File: src/rtl/usb_sniffer_pkg.sv
// Shared USB sniffer definitions: speed codes, UTMI control encodings and
// the speed-to-transceiver mapping used by the reconfiguration sequencer.
package usb_sniffer_pkg;

    localparam logic [1:0] USB_SPEED_LS    = 2'd0;
    localparam logic [1:0] USB_SPEED_FS    = 2'd1;
    localparam logic [1:0] USB_SPEED_HS    = 2'd2;
    localparam logic [1:0] USB_SPEED_RESET = 2'd3;

    localparam logic [1:0] XCVR_HS = 2'b00;
    localparam logic [1:0] XCVR_FS = 2'b01;
    localparam logic [1:0] XCVR_LS = 2'b10;

    localparam logic [1:0] OPMODE_NON_DRIVING = 2'b01;

    // Returns {xcvr_select, term_select}; bus reset keeps the FS receiver up.
    function automatic logic [2:0] speed_to_utmi(input logic [1:0] speed);
        logic [2:0] utmi;
        case (speed)
            USB_SPEED_LS: utmi = {XCVR_LS, 1'b1};
            USB_SPEED_FS: utmi = {XCVR_FS, 1'b1};
            USB_SPEED_HS: utmi = {XCVR_HS, 1'b0};
            default:      utmi = {XCVR_FS, 1'b1};
        endcase
        return utmi;
    endfunction

endpackage

File: src/rtl/xcvr_speed_ctrl.sv
// Sequences UTMI transceiver reconfiguration on bus speed changes: pause
// capture, drain the in-flight packet, apply, settle, then post an event.
module xcvr_speed_ctrl
    import usb_sniffer_pkg::*;
#(
    parameter int unsigned SETTLE_CYCLES = 120,
    parameter int unsigned DRAIN_TIMEOUT = 4095
) (
    input  logic       clk_i,
    input  logic       rst_ni,
    input  logic [1:0] det_speed_i,
    input  logic       manual_en_i,
    input  logic [1:0] manual_speed_i,
    input  logic       rx_active_i,
    output logic [1:0] xcvr_select_o,
    output logic       term_select_o,
    output logic [1:0] op_mode_o,
    output logic       capture_en_o,
    output logic [1:0] speed_o,
    output logic       evt_valid_o,
    output logic [1:0] evt_speed_o,
    input  logic       evt_ready_i
);

    localparam int unsigned SETTLE_W = $clog2(SETTLE_CYCLES) + 1;
    localparam int unsigned DRAIN_W  = $clog2(DRAIN_TIMEOUT) + 1;
    localparam int unsigned CNT_W    = (SETTLE_W > DRAIN_W) ? SETTLE_W : DRAIN_W;

    localparam logic [CNT_W-1:0] SETTLE_LAST = CNT_W'(SETTLE_CYCLES - 1);
    localparam logic [CNT_W-1:0] DRAIN_LAST  = CNT_W'(DRAIN_TIMEOUT - 1);
    localparam logic [CNT_W-1:0] CNT_ONE     = CNT_W'(1);

    localparam logic [2:0] ST_IDLE   = 3'd0;
    localparam logic [2:0] ST_DRAIN  = 3'd1;
    localparam logic [2:0] ST_APPLY  = 3'd2;
    localparam logic [2:0] ST_SETTLE = 3'd3;
    localparam logic [2:0] ST_NOTIFY = 3'd4;

    logic [2:0]       state;
    logic [CNT_W-1:0] cnt;
    logic [1:0]       target;
    logic [1:0]       tgt_q;
    logic [2:0]       utmi_next;

    assign target    = manual_en_i ? manual_speed_i : det_speed_i;
    assign utmi_next = speed_to_utmi(tgt_q);
    assign op_mode_o = OPMODE_NON_DRIVING;

    // Target is sampled only in IDLE; anything that moves later is picked
    // up by the next IDLE visit, so only the final value produces an event.
    always_ff @(posedge clk_i or negedge rst_ni) begin
        if (!rst_ni) begin
            state         <= ST_SETTLE;
            cnt           <= '0;
            tgt_q         <= USB_SPEED_RESET;
            speed_o       <= USB_SPEED_RESET;
            xcvr_select_o <= XCVR_FS;
            term_select_o <= 1'b1;
            capture_en_o  <= 1'b0;
            evt_valid_o   <= 1'b0;
            evt_speed_o   <= USB_SPEED_RESET;
        end else begin
            case (state)
                ST_IDLE: begin
                    if (target != speed_o) begin
                        tgt_q        <= target;
                        cnt          <= '0;
                        capture_en_o <= 1'b0;
                        state        <= ST_DRAIN;
                    end
                end
                ST_DRAIN: begin
                    if (!rx_active_i || (cnt == DRAIN_LAST)) begin
                        state <= ST_APPLY;
                    end else begin
                        cnt <= cnt + CNT_ONE;
                    end
                end
                ST_APPLY: begin
                    speed_o       <= tgt_q;
                    xcvr_select_o <= utmi_next[2:1];
                    term_select_o <= utmi_next[0];
                    cnt           <= '0;
                    state         <= ST_SETTLE;
                end
                ST_SETTLE: begin
                    if (cnt == SETTLE_LAST) begin
                        capture_en_o <= 1'b1;
                        evt_valid_o  <= 1'b1;
                        evt_speed_o  <= speed_o;
                        state        <= ST_NOTIFY;
                    end else begin
                        cnt <= cnt + CNT_ONE;
                    end
                end
                ST_NOTIFY: begin
                    if (evt_ready_i) begin
                        evt_valid_o <= 1'b0;
                        state       <= ST_IDLE;
                    end
                end
                default: state <= ST_IDLE;
            endcase
        end
    end

endmodule

File: config.mk
export PLATFORM = ihp-sg13g2
export DESIGN_NAME = xcvr_speed_ctrl
export DESIGN_NICKNAME = d
export VERILOG_FILES = /design/src/rtl/usb_sniffer_pkg.sv /design/src/rtl/xcvr_speed_ctrl.sv
export SDC_FILE = /design/constraint.sdc
export NUM_CORES = 1
export LEC_CHECK = 0
export BUFFER_PORTS_ARGS = -buffer_cell sg13g2_buf_1
export CORE_MARGIN = 25
export CORE_UTILIZATION = 40
export CTS_CLUSTER_DIAMETER = 30
export DETAILED_ROUTE_END_ITERATION = 6
export PLACE_DENSITY = 0.67
export REMOVE_ABC_BUFFERS = 1
export SLEW_MARGIN = 25
export SYNTH_ARGS = -nofsm -noshare
export SYNTH_HDL_FRONTEND = slang
export SYNTH_SLANG_ARGS = --single-unit
File: constraint.sdc
create_clock -name clk_i -period 1.4 [get_ports clk_i]
set_input_delay 0.42 -clock clk_i [delete_from_list [all_inputs] [get_ports clk_i]]
set_output_delay 0.42 -clock clk_i [all_outputs]
set_load 0.005 [all_outputs]
* Word level (Yosys, flattened, before mapping)
Cells that the tools add are included.
** Operators by class
- Add/subtract/negate cells :: 1
- Equality and inequality tests :: 14
- Mux-type cells :: 16
- Reductions and logical operators :: 13
** Operators with widths (count)
- one-hot mux 13 bit (4 select lines) :: 1
- 2-to-1 mux 13 bit :: 3
- one-hot mux 3 bit (5 select lines) :: 1
- adder 13 x 1 -> 13 bit (second input constant) :: 1
- equality test 13 x 12 -> 1 bit (second input constant) :: 1
- equality test 13 x 7 -> 1 bit (second input constant) :: 1
- 2-to-1 mux 3 bit :: 4
- inequality test 2 bit (second input constant) :: 6
- AND reduction 4 bit :: 2
- equality test 3 x 2 -> 1 bit (second input constant) :: 2
- one-hot mux 3 bit (2 select lines) :: 1
- AND reduction 3 bit :: 2
- one-hot mux 1 bit (2 select lines) :: 2
- AND reduction 2 bit :: 2
- nonzero test 2 bit :: 2
- nonzero test 4 bit :: 1
- equality test 3 x 1 -> 1 bit (second input constant) :: 1
- equality test 3 bit (second input constant) :: 1
- zero test 3 bit :: 1
- 2-to-1 mux 1 bit :: 3
- equality test 2 bit (second input constant) :: 1
- zero test 2 bit :: 1
- 2-to-1 mux 2 bit :: 1
- inequality test 2 bit :: 1
- 2 further kinds :: 2
** Storage, ports and cells
- Input port bits :: 9
- Register bits after elaboration :: 27
- Logic and storage cells :: 53
- Output and inout port bits :: 11

* Depth between registers and ports, before layout
Gate-level depths: netlist (run 1).
- Word-level depth :: 4
- Mapped depth :: 9
- Gate-level depth less buffers :: 6

* Worst setup path before layout (run 1)
OpenSTA, ideal clock, no wires.
- Path type :: input to register
- Start point :: in manual_en_i
- End point :: reg cnt[10]
- Data required time :: 1277 ps
- Path slack :: 130 ps
- Arrival :: 1148 ps
- Stages on the path :: 7
- Setup time :: 123 ps
- Buffers on the path :: 1
- Path through :: mux2_1 -> xnor2_1 -> nand3_1 -> mux2_2 -> buf_8 -> nand4_1 -> nor2b_1
** On the way
- Word-level cells in the longest chain between the ends :: 4
** RTL lines
- start: declaration :: RTL line xcvr_speed_ctrl.sv:12 : input logic manual_en_i,
- 2-to-1 mux 2 bit :: RTL line xcvr_speed_ctrl.sv:45 : assign target = manual_en_i ? manual_speed_i : det_speed_i;
- inequality test 2 bit :: RTL line xcvr_speed_ctrl.sv:65 : if (target != speed_o) begin
- inequality test 2 bit (no source line)
- AND reduction 4 bit (no source line)
- end signal: assignment :: RTL line xcvr_speed_ctrl.sv:76 : cnt <= cnt + CNT_ONE;
- end signal: assignment :: RTL line xcvr_speed_ctrl.sv:93 : cnt <= cnt + CNT_ONE;
- end: declaration :: RTL line xcvr_speed_ctrl.sv:40 : logic [CNT_W-1:0] cnt;
Every way passes these cells.
A chain may end at the register's enable or synchronous reset.

* Worst setup path after layout (run 1)
- Start point :: reg cnt[10]
- End point :: reg cnt[7]
** On the way
- Word-level cells in the longest chain between the ends :: 4
- Elaborated cells between the ends (all ways) :: 6
** RTL lines
- equality test 13 x 12 -> 1 bit :: RTL line xcvr_speed_ctrl.sv:73 : if (!rx_active_i || (cnt == DRAIN_LAST)) begin
- logical OR 1 bit :: RTL line xcvr_speed_ctrl.sv:73
- inequality test 2 bit (no source line)
- AND reduction 4 bit (no source line) *
Every way passes the cells marked *; elsewhere a longest branch is shown, timed or not.

==> run_results.csv, run 1 <==
group,metric,value,unit
worst_setup_path,critPathKind,"flop to flop",
global_routing,grt_pass1_wl,7800,um
timing,drv_fanout,0,
cts,clk_latency,200,ps
synth,syn_area,2650,um2
cts,cts_buffers,5,
worst_setup_path,path_buf_inv,1,
finish,layout.nets,222,
place,pre_cts_ws,-26.7,ps
floorplan,die_w,131,um
route,via_count,1279,
global_routing,grt-ovfl-total,0,
cts,path_clk_slew,50,ps
worst_setup_path,path_delay_family,"simple AND/OR/NAND/NOR gates",
synth,seq_area_frac_synth,0.482,
finish,drive_gt1_frac,0.0610,
worst_hold_path,min_to,"evt_speed_o[0]",
route,ant_nets,0,
worst_setup_path,slowest_stage,"dfrbpq_1",
worst_setup_path,reg2reg_depth,6,
worst_setup_path,required,1470,ps
timing,grt_setup_unrepaired,"false",
cts,ctsHoldBuffers,0,
global_routing,grt.busiest_layer,"Metal2",
place,io_buffers,17,
floorplan,taps,0,
synth,synth.distinct_cells,30,
timing,relSlewSlack,0.836,
power_and_ir_drop,leakage,0.222,uW
cts,cts_tree,"done",
timing,fin_worst_skew,6.19,ps
worst_setup_path,crit_chain,"or4_1 -> nor4_2 -> a221oi_1 -> mux2_2 -> buf_2 -> a21oi_1",
cts,ctsRootBufferMaster,"buf_4",
run_status,outcome,"finished clean",
route,route.detailed.drc,0,
synth,synthXorXnorAreaFrac,0.0110,
worst_setup_path,cp_slowest_stage_delay,220,ps
cts,clockBufferDepth,2,
cts,h-tree-depth,2,
finish,final_core_util,0.458,
worst_setup_path,r2r_start,"cnt[10]",
worst_setup_path,critPathArrivalTime,1350,ps
floorplan,io_pins,20,
timing,slew_viol_final,0,
power_and_ir_drop,total_power,2180,uW
global_routing,track_usage,0.0387,
timing,fin_ws,118,ps
synth,synth_comb_area_leader,"simple AND/OR/NAND/NOR gates",
synth,synthMuxAreaShare,0.0281,
route,drtIter0Drc,85,
floorplan,die_h,131,um
flow_run,max_cap_violations,0,
worst_hold_path,hold_start,"evt_speed_o[0]",
route,wl_per_cell,22.0,um
global_routing,use_metal2,0.0996,
power_and_ir_drop,vdd_drop_max,3.81,mV
worst_hold_path,hold_depth,2,
global_routing,grt_pass1_vias,1328,
power_and_ir_drop,p_per_area,744,nW/um2
finish,fill_cells,411,
timing,post-route-period-util,0.916,
floorplan,fp-row-count,21,
timing,worst_slew_pin_slew,412,ps
timing,hold_viol,0,
floorplan,coreArea,6400,um2
synth,synth_top_cell_area_share,0.482,
synth,synth_simple_gate_area_frac,0.268,
global_routing,use_metal3,0.0598,
finish,antenna_cells,0,
synth,synth_compound_area_frac,0.128,
timing,finalSetupTns,0,ps
floorplan,die_area,17200,um2
worst_setup_path,cp-end-kind,"flop",
synth,syn_area_per_cell,15.2,um2
global_routing,grt_antenna_before_repair,0,
worst_setup_path,cp_max_fo,7,
timing,fmax,780,MHz
worst_setup_path,r2r-end,"cnt[7]",
route,dr.pass1.iters,4,
synth,yosys_warnings,1,
place,dp_hpwl,3590,um
timing,finalSetupViolations,0,
place,routabilityCongestion,0.472,
global_routing,use_metal4,0,
worst_setup_path,start_kind,"flop",
synth,yosysTopAreaCell,"dfrbpq_1",
worst_hold_path,hold_class,"flop to flop",
timing,min_period,1280,ps
synth,ys_ff_latch,26,
cts,cts.sinks,26,
route,wirelength,4690,um
route,vias_per_cell,6.00,
synth,synthCells,174,
floorplan,start_util,0.413,
worst_setup_path,reg2reg_slack,120,ps
synth,synth_area_leaders,"dfrbpq_1 (48%), a21oi_1 (5.5%), nor2_1 (4.4%)",
global_routing,grt_max_degree,9,
finish,area_delta_synth_final,10.8,%
[cells in the mapped netlist, drive strengths merged]
cell type,number
nand2,14
a21oi,16
nand3b,1
or2,1
and3,2
inv,17
xnor2,2
nor3,9
or4,1
nand3,8
nand2b,6
mux2,4
buf,9
o21ai,12
a21o,2
a221oi,1
nor2b,4
nor4,3
a22oi,4
tiehi,1
tielo,1
nor2,16
and2,6
nand4,8
dfrbpq,26
[placed cells by master, fill, tap and decap left out, types with 2 or more instances in the layout]
| cell type | n |
|---|---|
| xnor2_1 | 2 |
| dfrbpq_1 | 26 |
| nor2_1 | 16 |
| inv_1 | 19 |
| a21oi_1 | 16 |
| nor2b_1 | 4 |
| nand2_1 | 14 |
| nor3_1 | 9 |
| a21o_1 | 2 |
| nand2b_1 | 6 |
| and2_1 | 5 |
| nand3_1 | 8 |
| buf_4 | 5 |
| buf_2 | 4 |
| nand4_1 | 8 |
| buf_1 | 37 |
| o21ai_1 | 12 |
| and3_1 | 2 |
| a22oi_1 | 4 |
| mux2_1 | 3 |
| nor4_2 | 2 |
[where the power goes]
part           internal (uW)  switching [uW]
combinational            210             276
sequential              1280             118
clock                    136             156
[kinds of logic (layout without fill, tap and decap cells)]
family | after synthesis | count (layout)
compound gates | 35 | 35
xor+xnor | 2 | 2
buf+inv | 26 | 65
flops | 26 | 26
mux | 4 | 4
other cells | 2 | 2
simple gates | 79 | 79
[cell type report]
type | count | area, um2 | area share
tie | 2 | 14.5 | 0.00495
clock inverter | 2 | 10.9 | 0.00371
multi-input combinational | 120 | 1160 | 0.397
clock buffer | 5 | 72.6 | 0.0248
timing repair buffer | 41 | 305 | 0.104
inverter | 17 | 92.5 | 0.0316
sequential | 26 | 1270 | 0.434
[how the worst max path moves through the flow]
stage | start | to | slack [ps] | depth (start not counted)
after floorplan | manual_en_i | cnt[3] | 120 | 6
final | cnt[10] | cnt[7] | 120 | 6
after global routing | cnt[10] | cnt[7] | 40 | 7
after detailed placement | manual_en_i | cnt[2] | -30 | 7
after global placement | manual_en_i | cnt[1] | -10 | 7
after CTS | cnt[8] | cnt[5] | 120 | 7
[worst reg2reg max path, delay by kind of cell (launching register included)]
| kind | cells | stage delay [ps] |
|---|---|---|
| AND/OR/NAND/NOR | 2 | 380 |
| buffers and inverters | 1 | 130 |
| multiplexers | 1 | 220 |
| flip-flops | 1 | 220 |
| AO/OA/AOI/OAI | 2 | 200 |
[metal layers]
layer / wire, um / part of all wire
Metal3: 2010 / 0.43
Metal2: 2600 / 0.55
Metal4: 77 / 0.016
Metal5: 0 / 0
[what timing repair did]
action,4_1_cts,5_1_grt
gates resized for setup,0,2
setup endpoints to repair,0,5
setup buffers,0,1
[sequential cells by signal, summed over array words and instances, names as in the netlist]
signal and cells:
term_select_o 1, capture_en_o 1, state 3, xcvr_select_o 1
cnt 13, tgt_q 2, evt_valid_o 1, speed_o 2
evt_speed_o 2
[through the flow]
| step | cell area, um2 | hold slack (ps) | cells |
|---|---|---|---|
| finish | 2930 | 283 | 213 |
| global route | 2930 | 313 | 213 |
| CTS | 2910 | 289 | 212 |
| detailed placement | 2830 | 276 | 205 |
| global placement | 2830 | 273 | 205 |
| floorplan | 2530 | 263 | 165 |
Power figures use the tool's default switching activity.
==> run 2: changes to the inputs <==
--- a/config.mk
+++ b/config.mk
@@ -8,10 +8,10 @@
 export BUFFER_PORTS_ARGS = -buffer_cell sg13g2_buf_1
 export CORE_MARGIN = 25
 export CORE_UTILIZATION = 40
+export CTS_BUF_LIST = sg13g2_buf_8
 export CTS_CLUSTER_DIAMETER = 30
 export DETAILED_ROUTE_END_ITERATION = 6
 export PLACE_DENSITY = 0.67
-export REMOVE_ABC_BUFFERS = 1
 export SLEW_MARGIN = 25
 export SYNTH_ARGS = -nofsm -noshare
 export SYNTH_HDL_FRONTEND = slang
==> run_results.csv, run 2 (synthesis results as in run 1) <==
group,metric,value,unit
global_routing,grt.busiest_layer,"Metal2",
timing,slew_viol_final,0,
cts,cts_buffers,5,
cts,ctsHoldBuffers,0,
timing,post-route-period-util,0.938,
worst_setup_path,cp_max_fo,8,
global_routing,grt_max_degree,9,
timing,finalSetupViolations,0,
cts,cts_setup_buffers,0,
worst_setup_path,critPathArrivalTime,1330,ps
power_and_ir_drop,swShare,0.242,
finish,area_delta_synth_final,11.9,%
timing,min_period,1310,ps
timing,fmax,761,MHz
finish,layout_commonest_cell,"buf_1",
cts,h-tree-depth,2,
worst_hold_path,hold_depth,2,
cts,cts_tree,"done",
power_and_ir_drop,power.switching,560,uW
timing,relSlewSlack,0.857,
place,dp_hpwl,3580,um
worst_setup_path,cp-end-kind,"flop",
route,ant_nets,0,
route,route.detailed.drc,0,
power_and_ir_drop,p_per_area,783,nW/um2
power_and_ir_drop,combPwrFrac,0.199,
power_and_ir_drop,p_clk_frac,0.195,
timing,worst_slew_pin_slew,360,ps
timing,fin_worst_skew,3.21,ps
worst_hold_path,hold_class,"flop to flop",
worst_setup_path,reg2reg_depth,6,
finish,final_cell_mix,"buf_1 (40), dfrbpq_1 (26), inv_1 (19)",
finish,drive_gt1_frac,0.0376,
floorplan,start_util,0.413,
global_routing,grt_pass1_vias,1297,
route,wirelength,4610,um
global_routing,use_metal3,0.0643,
power_and_ir_drop,vdd_drop_max,2.76,mV
timing,grt_setup_unrepaired,"false",
route,dr.pass1.iters,4,
power_and_ir_drop,total_power,2320,uW
route,wl_per_cell,21.6,um
finish,antenna_cells,0,
floorplan,fp-row-count,21,
power_and_ir_drop,leakage,0.226,uW
global_routing,grt-ovfl-total,0,
worst_setup_path,required,1420,ps
power_and_ir_drop,p_seq_frac,0.607,
run_status,outcome,"finished clean",
cts,ctsRootBufferMaster,"buf_8",
flow_run,max_cap_violations,0,
power_and_ir_drop,p_int,1760,uW
floorplan,die_area,17200,um2
floorplan,die_w,131,um
cts,path_clk_slew,30,ps
route,via_count,1254,
timing,drv_fanout,0,
timing,hold_viol,0,
floorplan,io_pins,20,
finish,reg_top3,"cnt: 13 flops, state: 3 flops",
place,io_buffers,17,
cts,postCtsResizedCells,0,
synth,syn_nets,183,
cts,clk_latency,150,ps
cts,cts.sinks,26,
cts,clockBufferDepth,2,
floorplan,coreArea,6400,um2
worst_setup_path,critPathKind,"primary input to flop",
finish,largest_register,"cnt",
route,drtIter0Drc,62,
global_routing,track_usage,0.0389,
global_routing,use_metal4,0.00449,
global_routing,grt_antenna_before_repair,0,
worst_setup_path,start_kind,"primary input",
finish,stdcell_count,213,
finish,layout.nets,222,
place,dp.cells,206,
finish,largest_reg_flops,13,
route,vias_per_cell,5.89,
floorplan,taps,0,
global_routing,grt_pass1_wl,7670,um
floorplan,die_h,131,um
place,routabilityCongestion,0.501,
global_routing,use_metal2,0.0904,
finish,fill_cells,392,
## run 2: cell types whose count changed in the layout (fill, tap and decap cells not counted), moves of 3 or more
cell / before / now
buf_8: 0 / 5
buf_4: 5 / 0
buf_2: 4 / 1
buf_1: 37 / 40
## run 2: metrics by stage
step,setup TNS (ps),hold WS (ps),area [um2],utilization,setup slack (ps)
6_report,0,288,2960,0.462,86.6
5_1_grt,0,317,2960,0.462,4.64
4_1_cts,0,291,2960,0.462,91.4
3_5_place_dp,-437,283,2830,0.442,-56.9
3_3_place_gp,-92.5,273,2830,0.442,-18.8
2_1_floorplan,0,263,2650,-,130
## run 2: layer usage
layer / vias to the layer above / wire, um
Metal2: 546 / 2310
Metal1: 688 / -
Metal3: 20 / 2110
Metal5: - / 0
Metal4: 0 / 186
## run 2: layout make-up
cell class | instances | area (um2) | area share
flip-flops and latches | 26 | 1270 | 0.430
multi-input cells | 120 | 1150 | 0.389
clock buffers | 5 | 118 | 0.0399
tie cells | 2 | 14.5 | 0.00490
repair buffers | 41 | 299 | 0.101
inverters | 17 | 92.5 | 0.0313
clock inverters | 2 | 10.9 | 0.00368
## run 2: path summary, 6_finish.rpt
kind                                startpoint              to  slack, ps
worst min-delay path            evt_speed_o[0]  evt_speed_o[0]        290
max in group asynchronous               rst_ni          cnt[5]        500
worst max-delay path               manual_en_i          cnt[3]         90
worst min register to register  evt_speed_o[0]  evt_speed_o[0]        290
min in group asynchronous               rst_ni         cnt[12]        590
worst max register to register          cnt[8]          cnt[3]        140
## run 2: critical path: stages
cell and delay [ps]:
buf_1 70, mux2_1 190, xnor2_1 120, nand3_1 130, mux2_2 210, and2_1 110, o21ai_1 80
## run 2: power groups by stage
stage / Sequential (uW) / Clock, uW / Combinational [uW]
global route: 1430 / 496 / 531
CTS: 1410 / 464 / 466
finish: 1410 / 451 / 460
global placement: 1420 / 0 / 455
detailed placement: 1420 / 0 / 464
floorplan: 1380 / 0 / 359
==> run 3: changes to the inputs <==
--- a/config.mk
+++ b/config.mk
@@ -6,13 +6,13 @@
 export NUM_CORES = 1
 export LEC_CHECK = 0
 export BUFFER_PORTS_ARGS = -buffer_cell sg13g2_buf_1
+export CORE_ASPECT_RATIO = 0.8
 export CORE_MARGIN = 25
 export CORE_UTILIZATION = 40
 export CTS_BUF_LIST = sg13g2_buf_8
 export CTS_CLUSTER_DIAMETER = 30
 export DETAILED_ROUTE_END_ITERATION = 6
 export PLACE_DENSITY = 0.67
-export SLEW_MARGIN = 25
 export SYNTH_ARGS = -nofsm -noshare
 export SYNTH_HDL_FRONTEND = slang
 export SYNTH_SLANG_ARGS = --single-unit
==> run_results.csv, run 3 (synthesis results as in run 1) <==
group,metric,value,unit
route,wl_metal2,2880,um
global_routing,grt_pass1_wl,8650,um
timing,post-route-period-util,0.927,
finish,layout.nets,222,
finish,reg_top3,"cnt: 13 flops, state: 3 flops",
power_and_ir_drop,swShare,0.253,
finish,ff_latch_area,1280,um2
timing,fin_ws,102,ps
flow_run,max_cap_violations,0,
worst_setup_path,critPathArrivalTime,1320,ps
finish,stdcell_count,213,
route,dr.pass1.iters,4,
finish,layout_commonest_cell,"buf_1",
timing,finalSetupTns,0,ps
cts,cts_buffers,5,
global_routing,track_usage,0.0435,
worst_setup_path,r2r-end,"cnt[0]",
power_and_ir_drop,combPwrFrac,0.215,
route,wl_per_cell,24.5,um
worst_hold_path,hold_start,"evt_speed_o[0]",
route,wirelength,5210,um
floorplan,die_h,123,um
cts,path_clk_slew,30,ps
cts,ctsRootBufferMaster,"buf_8",
finish,drive_gt1_frac,0.0516,
floorplan,start_util,0.431,
place,io_buffers,17,
route,drtIter0Drc,68,
power_and_ir_drop,vdd_drop_max,5.43,mV
timing,drv_fanout,0,
floorplan,die_w,141,um
floorplan,fp-row-count,18,
floorplan,die_area,17300,um2
worst_setup_path,r2r_start,"cnt[7]",
power_and_ir_drop,p_per_area,795,nW/um2
worst_setup_path,cp_max_fo,2,
timing,worst_slew_pin_slew,375,ps
timing,fmax,770,MHz
timing,slew_viol_final,0,
cts,cts_tree,"done",
timing,hold_viol,0,
power_and_ir_drop,p_int,1770,uW
run_status,outcome,"finished clean",
worst_setup_path,setup.worst_path.end,"cnt[3]",
global_routing,grt_max_degree,9,
power_and_ir_drop,p_seq_frac,0.592,
timing,holdWs,280,ps
power_and_ir_drop,power.switching,600,uW
worst_setup_path,start_kind,"primary input",
place,dp_hpwl,4120,um
synth,syn_nets,183,
worst_setup_path,required,1420,ps
global_routing,grt_pass1_vias,1390,
finish,final_cell_mix,"buf_1 (39), dfrbpq_1 (25), inv_1 (19)",
timing,relSlewSlack,0.850,
cts,ctsHoldBuffers,0,
timing,fin_worst_skew,3.27,ps
place,pre_cts_ws,-46.8,ps
route,route.detailed.drc,0,
power_and_ir_drop,total_power,2370,uW
route,dr_wl_metal3,2270,um
finish,fill_cells,368,
route,ant_nets,0,
finish,largest_register,"cnt",
finish,antenna_cells,0,
worst_setup_path,reg2reg_depth,6,
place,routabilityCongestion,0.482,
worst_setup_path,critPathKind,"primary input to flop",
finish,largest_reg_flops,13,
finish,multiInputGateArea,1150,um2
route,via_count,1308,
finish,area_delta_synth_final,12.8,%
route,wl_metal4,65,um
cts,h-tree-depth,2,
power_and_ir_drop,p_clk_frac,0.193,
worst_hold_path,hold_class,"flop to flop",
power_and_ir_drop,leakage,0.209,uW
cts,clk_latency,150,ps
place,dp.cells,206,
worst_setup_path,reg2reg_slack,110,ps
cts,cts.sinks,26,
global_routing,grt_antenna_before_repair,0,
timing,finalSetupViolations,0,
global_routing,grt-ovfl-total,0,
floorplan,coreArea,6140,um2
cts,clockBufferDepth,2,
floorplan,taps,0,
worst_setup_path,cp-end-kind,"flop",
worst_setup_path,startpoint,"manual_en_i",
timing,min_period,1300,ps
floorplan,io_pins,20,
route,vias_per_cell,6.14,
timing,grt_setup_unrepaired,"false",
[run 3: cell count changes in the layout (fill, tap and decap cells not counted)]
cell      before  now
and2_1         6    5
buf_1         40   39
dfrbpq_1      26   25
dfrbpq_2       0    1
buf_8          5    6
buf_4          0    1
and2_2         0    1
buf_2          1    0
[run 3: worst min-delay path by stage]
stage / endpoint / depth (start not counted)
finish: evt_speed_o[0] / 2
global route: evt_speed_o[0] / 2
CTS: evt_speed_o[0] / 2
detailed placement: evt_speed_o[0] / 2
global placement: evt_speed_o[1] / 2
floorplan: evt_speed_o[0] / 2
[run 3: layout make-up]
class	instances	share of cell area
Timing Repair Buffer	41	0.108
Multi-Input combinational cell	120	0.386
Clock buffer	5	0.0395
Sequential cell	26	0.427
Inverter	17	0.0310
Tie cell	2	0.00486
Clock inverter	2	0.00365
[run 3: power by group through the flow]
stage	combinational, uW	clock, uW	sequential (uW)
after floorplan	359	0	1380
after global placement	478	0	1410
after detailed placement	502	0	1420
after CTS	507	459	1410
after global routing	579	487	1430
final	510	458	1400
[run 3: repair_timing]
action,CTS,global route
gates resized for setup,0,2
setup endpoints to repair,0,7
setup buffers,0,0
[run 3: per-stage QoR]
| stage | util | cell area (um2) |
|---|---|---|
| 6_report | 0.486 | 2980 |
| 5_1_grt | 0.486 | 2980 |
| 4_1_cts | 0.486 | 2980 |
| 3_5_place_dp | 0.465 | 2850 |
| 3_3_place_gp | 0.465 | 2850 |
| 2_1_floorplan | - | 2650 |
[run 3: layer usage]
| layer | share of wire | track usage | vias up |
|---|---|---|---|
| Metal4 | 0.012 | 0 | 0 |
| Metal3 | 0.44 | 0.0657 | 18 |
| Metal1 | - | - | 693 |
| Metal2 | 0.55 | 0.113 | 597 |
| Metal5 | 0 | 0 | - |
[run 3: critical path, stage by stage]
cell and delay (ps):
buf_1 70, mux2_1 180, xnor2_1 110, nand3_1 120, mux2_2 170, buf_1 80, and2_1 90, o21ai_1 70
